File: config.mk
export PLATFORM = asap7
export DESIGN_NAME = mult_pipe
export DESIGN_NICKNAME = d
export VERILOG_FILES = /design/src/rtl/mult_pipe.sv
export SDC_FILE = /design/constraint.sdc
export NUM_CORES = 1
export LEC_CHECK = 0
export BUFFER_PORTS_ARGS = -buffer_cell BUFx3_ASAP7_75t_R
export CAP_MARGIN = 20
export CORE_MARGIN = 1
export CORE_UTILIZATION = 64
export CORNER = WC
export DETAILED_ROUTE_END_ITERATION = 16
export HOLD_SLACK_MARGIN = 5.0
export PLACE_DENSITY = 0.83
export SETUP_SLACK_MARGIN = 15.0
export SYNTH_ARGS = -nofsm -noshare
export SYNTH_HDL_FRONTEND = slang
export SYNTH_SLANG_ARGS = --single-unit
File: constraint.sdc
# times in ps, capacitances in fF
create_clock -name clk -period 1746 [get_ports clk]
set_clock_uncertainty 5 [all_clocks]
set_input_delay 261.9 -clock clk [delete_from_list [all_inputs] [get_ports clk]]
set_output_delay 261.9 -clock clk [all_outputs]
set_load 1 [all_outputs]
File: src/rtl/mult_pipe.sv
`default_nettype none
// ============================================================================
// Module      : mult_pipe
// Description : Pipelined signed multiplier with valid/ready flow control.
//               The full-width product is computed in stage 1 and delayed
//               through the middle stages. The final stage rounds half toward
//               +inf, shifts arithmetically and saturates to OUT_W bits.
//               Per-sample and sticky saturation flags are provided.
// Revision    : 1.0 - initial release
// ============================================================================
module mult_pipe #(
    parameter int A_DATA_W = 16,
    parameter int B_DATA_W = 24,
    parameter int OUT_W    = 24,
    parameter int SHIFT    = 15,
    parameter int LATENCY  = 3
) (
    input  logic                       clk,
    input  logic                       reset,
    input  logic                       i_valid,
    output logic                       o_ready,
    input  logic signed [A_DATA_W-1:0] i_a,
    input  logic signed [B_DATA_W-1:0] i_b,
    output logic                       o_valid,
    input  logic                       i_ready,
    output logic signed [OUT_W-1:0]    o_c,
    output logic                       o_sat,
    output logic                       o_sat_sticky,
    input  logic                       i_clr_sat
);

    // Full product width; the extra bit in c_E_W absorbs the rounding add.
    localparam int c_P_W  = A_DATA_W + B_DATA_W;
    localparam int c_E_W  = c_P_W + 1;
    // Registers holding the product: stage 1 plus the pure delay stages.
    localparam int c_NSTG = LATENCY - 1;

    localparam logic signed [c_E_W-1:0] c_ONE = 1;
    localparam logic signed [c_E_W-1:0] c_MAX = (c_ONE <<< (OUT_W - 1)) - c_ONE;
    localparam logic signed [c_E_W-1:0] c_MIN = -(c_ONE <<< (OUT_W - 1));
    localparam logic signed [c_E_W-1:0] c_RND =
        (SHIFT > 0) ? (c_ONE <<< ((SHIFT > 0) ? SHIFT - 1 : 0)) : '0;

    logic signed [c_P_W-1:0] prod_q [c_NSTG];
    logic signed [c_P_W-1:0] prod_d [c_NSTG];
    logic [c_NSTG-1:0]       vld_q;
    logic [c_NSTG-1:0]       vld_d;
    logic signed [OUT_W-1:0] c_q;
    logic signed [OUT_W-1:0] c_d;
    logic                    sat_q;
    logic                    sat_d;
    logic                    out_vld_q;
    logic                    out_vld_d;
    logic                    sticky_q;
    logic                    sticky_d;

    logic                    w_en;
    logic signed [c_P_W-1:0] w_prod;
    logic signed [c_E_W-1:0] w_ext;
    logic signed [c_E_W-1:0] w_rnd;
    logic signed [c_E_W-1:0] w_shf;
    logic signed [OUT_W-1:0] w_clamped;
    logic                    w_sat;

    // The whole pipeline moves together whenever the output slot is free or being taken.
    assign w_en    = !out_vld_q || i_ready;
    assign o_ready = w_en;
    // Operands are sign-extended to the full product width before multiplying.
    assign w_prod  = c_P_W'(i_a) * c_P_W'(i_b);

    // Final-stage arithmetic: extend, round half up, shift, then clamp to OUT_W.
    always_comb begin
        w_ext     = c_E_W'(prod_q[c_NSTG-1]);
        w_rnd     = w_ext + c_RND;
        w_shf     = w_rnd >>> SHIFT;
        w_clamped = w_shf[OUT_W-1:0];
        w_sat     = 1'b0;
        if (w_shf > c_MAX) begin
            w_clamped = c_MAX[OUT_W-1:0];
            w_sat     = 1'b1;
        end else if (w_shf < c_MIN) begin
            w_clamped = c_MIN[OUT_W-1:0];
            w_sat     = 1'b1;
        end
    end

    // Next-state for every pipeline stage, the output register and the sticky flag.
    always_comb begin
        for (int i = 0; i < c_NSTG; i++) begin
            prod_d[i] = prod_q[i];
        end
        vld_d     = vld_q;
        c_d       = c_q;
        sat_d     = sat_q;
        out_vld_d = out_vld_q;
        if (w_en) begin
            prod_d[0] = w_prod;
            vld_d[0]  = i_valid;
            for (int i = 1; i < c_NSTG; i++) begin
                prod_d[i] = prod_q[i-1];
                vld_d[i]  = vld_q[i-1];
            end
            c_d       = w_clamped;
            sat_d     = w_sat && vld_q[c_NSTG-1];
            out_vld_d = vld_q[c_NSTG-1];
        end
        // A clamp landing in the output register beats a clear in the same cycle.
        sticky_d = sticky_q;
        if (w_en && vld_q[c_NSTG-1] && w_sat) begin
            sticky_d = 1'b1;
        end else if (i_clr_sat) begin
            sticky_d = 1'b0;
        end
    end

    // State registers with synchronous reset that flushes all in-flight samples.
    always_ff @(posedge clk) begin
        if (reset) begin
            for (int i = 0; i < c_NSTG; i++) begin
                prod_q[i] <= '0;
            end
            vld_q     <= '0;
            c_q       <= '0;
            sat_q     <= 1'b0;
            out_vld_q <= 1'b0;
            sticky_q  <= 1'b0;
        end else begin
            for (int i = 0; i < c_NSTG; i++) begin
                prod_q[i] <= prod_d[i];
            end
            vld_q     <= vld_d;
            c_q       <= c_d;
            sat_q     <= sat_d;
            out_vld_q <= out_vld_d;
            sticky_q  <= sticky_d;
        end
    end

    assign o_valid      = out_vld_q;
    assign o_c          = c_q;
    assign o_sat        = sat_q;
    assign o_sat_sticky = sticky_q;

endmodule
`default_nettype wire

==> results.md, run 1 <==
- Run status: complete, no violations
- Final slew viol count: 0
- Die ar.: 492 um^2
- Area taken by multi-input logic gates: 193 um^2
- Routed Antenna Nets: 0
- Clk pin slew, worst setup/hold paths: 35 ps
- Critical Setup Path Class: in -> reg
- Count of nets after finishing: 2742
- Detail-routed net length per standard cell: 1.84 um
- Layout-stage area growth over the synthesis result: -0.151%
- Number of top-level design ports: 73
- Final worst-path cycle share: 86.4%
- CTS tree: built
- Series of cell instances along the critical path: BUFx3 -> AND2x2 -> FAx1 -> INVx1 -> FAx1 -> BUFx2 -> INVx1 -> AND3x1 -> FAx1 -> XOR2x2 -> FAx1 -> INVx1 -> OR4x1 -> AO211x2 -> AND4x1 -> AOI22x1 -> OA21x2 -> AO31x2 -> AO21x1 -> OA21x2 -> XNOR2x2 -> OA211x2
- Sequential cell area: 23.6 um^2
- R2r worst-path depth: 11
- Syn Area/Cell: 0.106 um^2
- Quantity of hold-fixing buffers added after cts: 0
- Flop and latch count out of synthesis: 81
- Antenna diode count: 0
- Height of the die: 22.2 um
- Count of unresolved DRC violations after routing: 0
- Aggregate global routing overflow: 0
- Slowest stage delay, CP: 186 ps
- Highest net fanout along the worst path: 35
- Largest buffer count on any clock path: 2
- Insertion delay of the later-clocked pin in the worst-skew pair: 93 ps
- Critical path buffers and inverters: 5
- Synthesized area: 261 um^2
- Worst reg2reg path endpoint: o_c[21]
- Largest delay contributor family on the critical path: adder cells
- CP Launch Type: input port
- Endpoints failing setup: 0
- Mapped Nets: 2840
- Global-route usage over all layers: 12.0%
- Largest net degree at the start of global routing: 98
- Placed inst area: 258 um^2
- Hold Path Cell Cnt: 1
- Hold path startpoint: vld_q[1]
- Number of placement rows: 74
- Number of fill cells in the layout: 2024
- Time the worst path needs with I/O delays and setup: 1508 ps
- Cell seen most often among critical-path stages: FAx1_ASAP7_75t_R
- Deepest level of the CTS H-tree: 3
- Startpoint of the worst-slack reg-to-reg timing path: prod_q[0][54]
- First drt pass iteration count: 4
- Critical Path Slowest Stage Cell: FAx1_ASAP7_75t_R
- Number of global-route vias before repair: 17.2k
- First-pass GRT wire length: 7970 um
- Post-CTS setup buffers: 0
- Nature of the critical path endpoint: flop
- Transition time of the tightest slew-check pin: 242 ps
- Crit path required time: 1811 ps
- Worst Hold Endpoint: o_valid
- Unrepaired setup endpoints after global routing: no
- Core area: 402 um^2
- Yosys synthesis warning count: 1
- Sum of negative setup slack: 0 ps
- Root buffer cell: BUFx4_ASAP7_75t_R
- Drt total wl: 4610 um
- Port Buf Inserts: 72
- Num CTS Buffers: 9
- Achievable Freq: 663 MHz
- Starting density of the core: 64.7%
- Number of vias per cell: 6.87
- HPWL after DPL: 3910 um
- Cell area after layout: 260 um^2
- Most instantiated flip-flop cell in the synthesis netlist: DFFHQNx1_ASAP7_75t_R
- Number of maximum-capacitance constraint violations: 0
- Number of hold-slack violations in the final timing report: 0
- Distinct cell type count of the synthesized netlist: 35
- Drt initial violations: 527
- Max_slew headroom: 24.3%
- Fraction of layout instances using a drive strength above 1: 36.2%
- GPL Wtd Cong: 0.595
- Share of flip-flops with an asynchronous set or reset: 0%
- Synthesized instance count: 2450
- Internal reg-to-reg setup slack: 843 ps
- Hold Crit Class: reg -> reg
- Clock sink total: 81
- Post-CTS sizing: 0
- Total via count in the routed design: 17.2k
- Portion of the post-synthesis area used by sequential elements: 9.07%
- Die span in x: 22.2 um
- CP arrival: 1573 ps
## worst reg2reg max path, stage delays in order, from the launching register on
cell and delay (ps):
DFFHQNx1_ASAP7_75t_R 107, OR5x1_ASAP7_75t_R 98, OR5x1_ASAP7_75t_R 97, OR5x1_ASAP7_75t_R 96, OR4x1_ASAP7_75t_R 82, OR5x1_ASAP7_75t_R 95
OR3x1_ASAP7_75t_R 61, NAND2x1_ASAP7_75t_R 31, AOI21x1_ASAP7_75t_R 19, BUFx2_ASAP7_75t_R 103, AO221x1_ASAP7_75t_R 72, INVx1_ASAP7_75t_R 15
## synth_stat cells (31+ instances only)
cell type	number	share of area, %
FAx1_ASAP7_75t_R	345	27
AO21x1_ASAP7_75t_R	31	1.0
XOR2x2_ASAP7_75t_R	58	3.6
AOI21x1_ASAP7_75t_R	34	1.5
OR3x1_ASAP7_75t_R	32	1.1
OA211x2_ASAP7_75t_R	76	3.4
DFFHQNx1_ASAP7_75t_R	81	9.1
NAND2x1_ASAP7_75t_R	85	2.9
NOR2x1_ASAP7_75t_R	67	2.2
AND3x1_ASAP7_75t_R	55	1.8
XNOR2x2_ASAP7_75t_R	89	5.5
MAJx2_ASAP7_75t_R	53	2.7
AND2x2_ASAP7_75t_R	387	13
BUFx2_ASAP7_75t_R	191	5.3
OA21x2_ASAP7_75t_R	31	1.2
OAI21x1_ASAP7_75t_R	48	2.1
INVx1_ASAP7_75t_R	670	11
OR2x2_ASAP7_75t_R	46	1.5
## how the worst max path moves through the flow
stage               slack, ps             to  depth (start not counted)    from
floorplan                 171  prod_q[0][31]                         24  i_a[5]
global placement          178  prod_q[0][31]                         22  i_a[5]
detailed placement        145  prod_q[0][31]                         22  i_a[5]
CTS                       246  prod_q[0][31]                         22  i_a[5]
global route              192  prod_q[0][31]                         22  i_a[5]
finish                    238  prod_q[0][31]                         22  i_a[5]
## cells by family (layout without fill, tap and decap cells)
| logic type | Yosys count | after routing | synth area share, % |
|---|---|---|---|
| AO/OA/AOI/OAI | 254 | 254 | 11.5 |
| XOR/XNOR | 147 | 147 | 9.05 |
| adder cells (fa/ha/maj) | 398 | 398 | 29.7 |
| buffers and inverters | 865 | 772 | 16.7 |
| flip-flops | 81 | 81 | 9.07 |
| AND/OR/NAND/NOR | 705 | 705 | 24.0 |
## placed cells by master (no fill, tap or decap), drive strengths merged, types with 53 or more instances in the layout
cell type	count
DFFHQN	81
INV	672
AND3	55
XNOR2	89
FA	345
XOR2	58
NOR2	67
AND2	387
OA211	76
BUF	100
NAND2	85
MAJ	53
## state kept, by name (all words and copies together) (netlist names)
register,cells
o_sat,1
o_sat_sticky,1
vld_q,2
o_valid,1
prod_q,52
o_c,24
## routing by layer
layer / track usage, % / routed length (um) / share of wire (%)
M7: 0 / 0 / 0
M6: 0 / 0 / 0
M5: 1.26 / 59 / 1.3
M4: 2.32 / 605 / 13
M3: 26.6 / 2490 / 54
M2: 28.1 / 1450 / 32
## final cells by class
class / count / area share [%]
multi-input cells: 1504 / 74.3
inverters: 670 / 11.3
flip-flops and latches: 81 / 9.08
repair buffers: 86 / 2.84
well taps: 148 / 1.66
clock buffers: 14 / 0.768
clock inverters: 2 / 0.0560
## metrics by stage
stage	hold slack, ps	instances	utilization [%]	worst slack, ps
detailed placement	85.5	2489	64.1	145
floorplan	78.8	2450	-	171
global route	89.9	2505	64.6	192
CTS	86.9	2505	64.6	246
finish	87.4	2505	64.6	238
global placement	84.6	2489	64.1	178
Power of run 1 is left out: the tool's default activity adds up to more than one toggle a clock period on the data nets, which glitch-free logic cannot reach.
==> run 2: changes to the inputs <==
==> constraint.sdc (replaced) <==
# times in ps, capacitances in fF
create_clock -name clk -period 1746 [get_ports clk]
set_clock_uncertainty 5 [all_clocks]
set_input_delay 436.5 -clock clk [delete_from_list [all_inputs] [get_ports clk]]
set_output_delay 436.5 -clock clk [all_outputs]
set_load 1 [all_outputs]
==> run 2 against run 1 <==
  * Core utilization is 0.41 points higher
  * Sequential share of layout area shrank 0.057 points
  * Largest cell class unchanged
  * First-iteration DRC count down 15%
  * Flip-flop and latch count unchanged
  * Cell area rose by 0.63%
  * Non-clock buffer count is 25 higher
  * Fmax is 8.7% lower
  * Setup slack worse by 140 ps
==> results.md, run 2 (same netlist as run 1, synthesis figures left out) <==
- CP Launch Type: input port
- Hold Path Cell Cnt: 1 (unchanged)
- First-pass GRT wire length: 8030 um (+0.82%)
- Height of the die: 22.2 um (unchanged)
- Die ar.: 492 um^2 (unchanged)
- Hold Crit Class: reg -> reg
- Sum of negative setup slack: 0 ps (unchanged)
- Post-CTS setup buffers: 0 (unchanged)
- Achievable Freq: 606 MHz (-8.7%)
- Number of vias per cell: 6.91 (+0.59%)
- Worst Hold Endpoint: o_valid
- Root buffer cell: BUFx4_ASAP7_75t_R
- Clock sink total: 81 (unchanged)
- Starting density of the core: 64.7% (unchanged)
- Count of unresolved DRC violations after routing: 0 (unchanged)
- Final worst-path cycle share: 94.6% (+8.2 points)
- Hold path startpoint: vld_q[1]
- Transition time of the tightest slew-check pin: 285 ps (+43.2 ps)
- Placed inst area: 260 um^2 (+0.73%)
- Post-CTS sizing: 0 (unchanged)
- Number of hold-slack violations in the final timing report: 0 (unchanged)
- Fraction of layout instances using a drive strength above 1: 36.8% (+0.64 points)
- Count of nets after finishing: 2767 (+0.91%)
- Insertion delay of the later-clocked pin in the worst-skew pair: 92 ps (about the same)
- CTS tree: built
- Total via count in the routed design: 17.5k (+1.6%)
- Cell area after layout: 262 um^2 (+0.63%)
- Critical Setup Path Class: in -> reg
- Time the worst path needs with I/O delays and setup: 1651 ps (+143 ps)
- Unrepaired setup endpoints after global routing: no
- Detail-routed net length per standard cell: 1.85 um (+0.75%)
- Routed Antenna Nets: 0 (unchanged)
- R2r worst-path depth: 11 (unchanged)
- Number of fill cells in the layout: 2024 (unchanged)
- Endpoints failing setup: 0 (unchanged)
- Aggregate global routing overflow: 0 (unchanged)
- Highest net fanout along the worst path: 17 (-51%)
- Nature of the critical path endpoint: flop
- Drt total wl: 4690 um (+1.7%)
- Num CTS Buffers: 9 (unchanged)
- Largest net degree at the start of global routing: 96 (-2.0%)
- Clk pin slew, worst setup/hold paths: 36 ps (about the same)
- Top library cells by usage in the layout, fill and taps aside: INVx1_ASAP7_75t_R, AND2x2_ASAP7_75t_R, FAx1_ASAP7_75t_R
- Number of placement rows: 74 (unchanged)
- Number of global-route vias before repair: 17.0k (-1.1%)
- Crit path required time: 1809 ps (-2 ps)
- HPWL after DPL: 4060 um (+3.8%)
- Number of maximum-capacitance constraint violations: 0 (unchanged)
- Worst reg2reg path endpoint: o_c[21]
- Number of top-level design ports: 73 (unchanged)
- Antenna diode count: 0 (unchanged)
- Max_slew headroom: 10.8% (-13 points)
- Most frequent standard cell in the layout excluding fill and tap cells: INVx1_ASAP7_75t_R
- CP arrival: 1714 ps (+141 ps)
- Top reg by flops: prod_q
- Final slew viol count: 0 (unchanged)
- Global-route usage over all layers: 12.2% (+0.16 points)
- Largest buffer count on any clock path: 2 (unchanged)
- Startpoint of the worst-slack reg-to-reg timing path: prod_q[0][54]
- Quantity of hold-fixing buffers added after cts: 0 (unchanged)
- Layout-stage area growth over the synthesis result: 0.476%
- GPL Wtd Cong: 0.625 (+5.0%)
- Internal reg-to-reg setup slack: 840 ps (-3 ps)
- Drt initial violations: 447 (-15%)
- Largest register FFs: 52 (unchanged)
- Port Buf Inserts: 72 (unchanged)
- Deepest level of the CTS H-tree: 3 (unchanged)
- Core area: 402 um^2 (unchanged)
- First drt pass iteration count: 6 (+2)
- Die span in x: 22.2 um (unchanged)
- Run status: complete, no violations
==> run 2: changes by cell type in the layout (fill, tap and decap cells not counted), sizes merged <==
| cell | change |
|---|---|
| BUF | +26 |
| INV | -2 |
==> run 2: per-layer routing <==
metal	track usage [%]	routed length, um	up-vias
M6	0	0	0
M7	0	0	-
M4	2.15	612	87
M2	29.0	1490	9902
M5	1.53	75	0
M3	26.4	2500	1248
M1	-	-	6247
==> run 2: how the worst max path moves through the flow <==
stage | to | slack (ps) | start
finish | prod_q[0][31] | 95 | i_a[9]
global placement | prod_q[0][31] | 18 | i_a[9]
global route | prod_q[0][31] | 35 | i_a[5]
floorplan | prod_q[0][31] | 21 | i_a[5]
detailed placement | prod_q[0][31] | 2 | i_a[9]
CTS | prod_q[0][31] | 103 | i_a[9]
==> run 2: through the flow <==
| step | worst slack (ps) | cells | utilization [%] | hold slack (ps) |
|---|---|---|---|---|
| detailed placement | 1.92 | 2514 | 64.6 | 88.6 |
| CTS | 103 | 2529 | 65.0 | 84.3 |
| global placement | 18.1 | 2514 | 64.6 | 84.0 |
| finish | 94.8 | 2529 | 65.0 | 82.7 |
| global route | 34.7 | 2529 | 65.0 | 85.9 |
| floorplan | 21.4 | 2450 | - | 78.8 |
==> run 2: final cells by class <==
| cell class | instances | area (um^2) | area share, % |
|---|---|---|---|
| tap | 148 | 4.32 | 1.65 |
| inverter | 670 | 29.3 | 11.2 |
| timing repair buffer | 111 | 9.29 | 3.55 |
| clock buffer | 15 | 1.88 | 0.718 |
| sequential | 81 | 23.6 | 9.02 |
| multi-input combinational | 1504 | 193 | 73.9 |
==> run 2: critical path: stages <==
cell                 delay [ps]
BUFx3_ASAP7_75t_R            33
BUFx2_ASAP7_75t_R            69
AND2x2_ASAP7_75t_R           50
FAx1_ASAP7_75t_R             69
INVx1_ASAP7_75t_R            32
FAx1_ASAP7_75t_R             65
INVx1_ASAP7_75t_R            28
FAx1_ASAP7_75t_R             64
INVx1_ASAP7_75t_R            29
FAx1_ASAP7_75t_R             86
INVx1_ASAP7_75t_R            39
FAx1_ASAP7_75t_R             67
INVx1_ASAP7_75t_R            30
FAx1_ASAP7_75t_R            157
XOR2x2_ASAP7_75t_R           94
AND3x1_ASAP7_75t_R           40
INVx1_ASAP7_75t_R            15
OR2x2_ASAP7_75t_R            37
OR4x1_ASAP7_75t_R            60
AO31x2_ASAP7_75t_R           37
AO21x1_ASAP7_75t_R           40
OA21x2_ASAP7_75t_R           47
XNOR2x2_ASAP7_75t_R          45
OA211x2_ASAP7_75t_R          36
Power of run 2 is left out for the same reason.
==> run 3: changes to the inputs <==
--- a/config.mk
+++ b/config.mk
@@ -5,14 +5,15 @@
 export SDC_FILE = /design/constraint.sdc
 export NUM_CORES = 1
 export LEC_CHECK = 0
+export ABC_AREA = 1
 export BUFFER_PORTS_ARGS = -buffer_cell BUFx3_ASAP7_75t_R
 export CAP_MARGIN = 20
 export CORE_MARGIN = 1
-export CORE_UTILIZATION = 64
+export CORE_UTILIZATION = 25
 export CORNER = WC
 export DETAILED_ROUTE_END_ITERATION = 16
 export HOLD_SLACK_MARGIN = 5.0
-export PLACE_DENSITY = 0.83
+export PLACE_DENSITY = 0.4
 export SETUP_SLACK_MARGIN = 15.0
 export SYNTH_ARGS = -nofsm -noshare
 export SYNTH_HDL_FRONTEND = slang
==> run 3 against run 2 <==
  * Non-clock buffer count down 26
  * Die area up 130%
  * Register-to-register slack better by 85 ps
==> results.md, run 3 <==
- Run status: complete, no violations
- R2r worst-path depth: 22 (+11)
- Largest net degree at the start of global routing: 65 (-32%)
- Top library cells by usage in the layout, fill and taps aside: INVx1_ASAP7_75t_R, AND2x2_ASAP7_75t_R, FAx1_ASAP7_75t_R
- Distinct cell type count of the synthesized netlist: 34 (-2.9%)
- Number of maximum-capacitance constraint violations: 0 (unchanged)
- Fraction of the mapped netlist area in adder cells: 28.0% (-1.7 points)
- Mapped Nets: 2749 (-3.2%)
- First drt pass iteration count: 3 (-3)
- Layout-stage area growth over the synthesis result: 4.39%
- Series of cell instances along the critical path: BUFx3 -> AND2x2 -> XOR2x2 -> AO22x1 -> FAx1 -> INVx1 -> FAx1 -> INVx1 -> FAx1 -> INVx1 -> FAx1 -> INVx1 -> FAx1 -> XOR2x2 -> AND2x2 -> AND2x2 -> AO221x1 -> NOR2x1 -> OAI21x1 -> NAND2x1 -> AOI21x1 -> AOI21x1
- Time the worst path needs with I/O delays and setup: 1520 ps (-131 ps)
- Synthesized area: 252 um^2 (-3.1%)
- Height of the die: 33.8 um (+52%)
- Insertion delay of the later-clocked pin in the worst-skew pair: 78 ps (-14 ps)
- Most instantiated flip-flop cell in the synthesis netlist: DFFHQNx1_ASAP7_75t_R
- Post-synthesis cell type with the largest combined area: FAx1_ASAP7_75t_R
- Num CTS Buffers: 9 (unchanged)
- Placed inst area: 261 um^2 (+0.30%)
- Synthesized instance count: 2359 (-3.7%)
- Post-CTS setup buffers: 0 (unchanged)
- Drt total wl: 5300 um (+13%)
- Post-synthesis compound-gate area fraction: 14.3% (+2.8 points)
- Share of synthesized cell area in and, or, nand and nor gates: 23.8% (-0.17 points)
- Die span in x: 33.8 um (+52%)
- Crit path required time: 1797 ps (-12 ps)
- Global-route usage over all layers: 5.83% (-6.4 points)
- Root buffer cell: BUFx8_ASAP7_75t_R
- Portion of the post-synthesis area used by sequential elements: 9.36% (+0.29 points)
- Hold Path Cell Cnt: 1 (unchanged)
- Highest layer used for signal routing: M5
- Critical Path Slowest Stage Cell: FAx1_ASAP7_75t_R
- Routed wl M4: 218 um (-64%)
- Deepest level of the CTS H-tree: 3 (unchanged)
- Number of hold-slack violations in the final timing report: 0 (unchanged)
- Cell seen most often among critical-path stages: FAx1_ASAP7_75t_R
- Core area: 1000 um^2 (+150%)
- Post-synthesis share of cell area spent on xor and xnor gates: 9.91% (+0.86 points)
- Most frequent cells after synthesis: INVx1_ASAP7_75t_R, AND2x2_ASAP7_75t_R, FAx1_ASAP7_75t_R
- Aggregate global routing overflow: 0 (unchanged)
- Drt initial violations: 339 (-24%)
- Achievable Freq: 658 MHz (+8.6%)
- Main combinational cell family by area after synthesis: adder cells
- HPWL after DPL: 4670 um (+15%)
- Largest register FFs: 52 (unchanged)
- Final non-filler cell total: 2653 (+4.9%)
- Top reg by flops: prod_q
- GPL Wtd Cong: 0.569 (-9.0%)
- Number of top-level design ports: 73 (unchanged)
- DP Cell Count: 2637 (+4.9%)
- Max_slew headroom: 30.8% (+20 points)
- Routed Antenna Nets: 0 (unchanged)
- Highest net fanout along the worst path: 24 (+7)
- Share of flip-flops with an asynchronous set or reset: 0% (unchanged)
- Detail-routed net length per standard cell: 2.00 um (+7.9%)
- Final worst-path cycle share: 87.1% (-7.5 points)
- Quantity of hold-fixing buffers added after cts: 0 (unchanged)
- Count of nets after finishing: 2745 (-0.80%)
- Die ar.: 1140 um^2 (+130%)
- Yosys synthesis warning count: 1 (unchanged)
- Antenna diode count: 0 (unchanged)
- Critical Setup Path Class: in -> reg
- Post-CTS sizing: 0 (unchanged)
- Nature of the critical path endpoint: flop
- CTS tree: built
- Share of Yosys cell area claimed by the top area cell type: 27.9% (+0.87 points)
- Count of unresolved DRC violations after routing: 0 (unchanged)
- Slowest stage delay, CP: 110 ps (-47 ps)
- Syn Area/Cell: 0.107 um^2 (+0.63%)
- Routed length on M3: 2550 um (+1.9%)
- Number of global-route vias before repair: 16.7k (-2.1%)
- Starting density of the core: 25.2% (-40 points)
- CP arrival: 1571 ps (-143 ps)
- First-pass GRT wire length: 8820 um (+9.7%)
- Unrepaired setup endpoints after global routing: no
- Endpoints failing setup: 0 (unchanged)
- Number of vias per cell: 6.10 (-12%)
- Cell area after layout: 264 um^2 (+0.67%)
- Number of placement rows: 117 (+58%)
- Final slew viol count: 0 (unchanged)
- Largest buffer count on any clock path: 2 (unchanged)
- Fraction of layout instances using a drive strength above 1: 31.6% (-5.3 points)
- Most used standard cell by instance count after synthesis: INVx1_ASAP7_75t_R
- M2 layer wirelength in the final routing: 2480 um (+66%)
- Clk pin slew, worst setup/hold paths: 27 ps (-9 ps)
- Flop and latch count out of synthesis: 81 (unchanged)
- Hold Crit Class: reg -> reg
- Sum of negative setup slack: 0 ps (unchanged)
- Total via count in the routed design: 16.2k (-7.5%)
- Clock sink total: 81 (unchanged)
- CP Launch Type: input port
- Finished Core Util: 26.3% (-39 points)
- Port Buf Inserts: 72 (unchanged)
- Most frequent standard cell in the layout excluding fill and tap cells: INVx1_ASAP7_75t_R
- Ranking of synthesized cells by area: FAx1_ASAP7_75t_R, AND2x2_ASAP7_75t_R, INVx1_ASAP7_75t_R, DFFHQNx1_ASAP7_75t_R, XOR2x2_ASAP7_75t_R
- Transition time of the tightest slew-check pin: 222 ps (-63.8 ps)
## run 3: cell types whose count changed after synthesis, sizes merged, moves of 51 or more
cell   previous run  this run
BUF             195       100
AOI21            34       123
AO21             31       133
XNOR2            89        18
OA211            76         2
XOR2             58       138
MAJ              53         2
NOR2             67       135
## run 3: final cells by class
type,instances,area (um^2)
clock buffer,12,2.29
inverter,667,29.3
multi-input combinational,1511,192
clock inverter,4,0.569
fill,4821,738
tap,293,8.54
sequential,81,23.6
timing repair buffer,85,7.38
## run 3: logic make-up after synthesis
| kind of cell | after synthesis |
|---|---|
| adders and majority gates | 347 |
| and+or+nand+nor | 663 |
| xor gates and xnor gates | 156 |
| AOI/OAI and AO/OA | 345 |
| buffers and inverters | 767 |
| DFF | 81 |
## run 3: critical path, delay by kind of cell
family	cells	cell delay, ps
fa+ha+maj	5	441
xor+xnor	2	122
simple gates	5	173
buf+inv	5	193
compound gates	5	199
## run 3: routing by layer
layer	GRT usage, %	up-vias
M1	-	6012
M2	15.7	9590
M3	11.4	528
M4	0.650	45
M5	0.544	0
M6	0	0
M7	0	-
## run 3: metrics by stage
stage | worst slack [ps] | hold slack (ps)
after floorplan | 190 | 69.1
after CTS | 221 | 70.3
after global placement | 129 | 71.6
final | 226 | 68.9
after global routing | 152 | 74.3
after detailed placement | 133 | 72.0
## run 3: path summary, 6_finish.rpt
path	endpoint	slack, ps	start
setup reg to reg	o_c[7]	925	prod_q[0][54]
hold / removal	prod_q[0][73]	69	prod_q[0][33]
hold reg to reg	prod_q[0][73]	69	prod_q[0][33]
setup / recovery	prod_q[0][38]	226	i_a[8]
Power of run 3 is left out for the same reason.
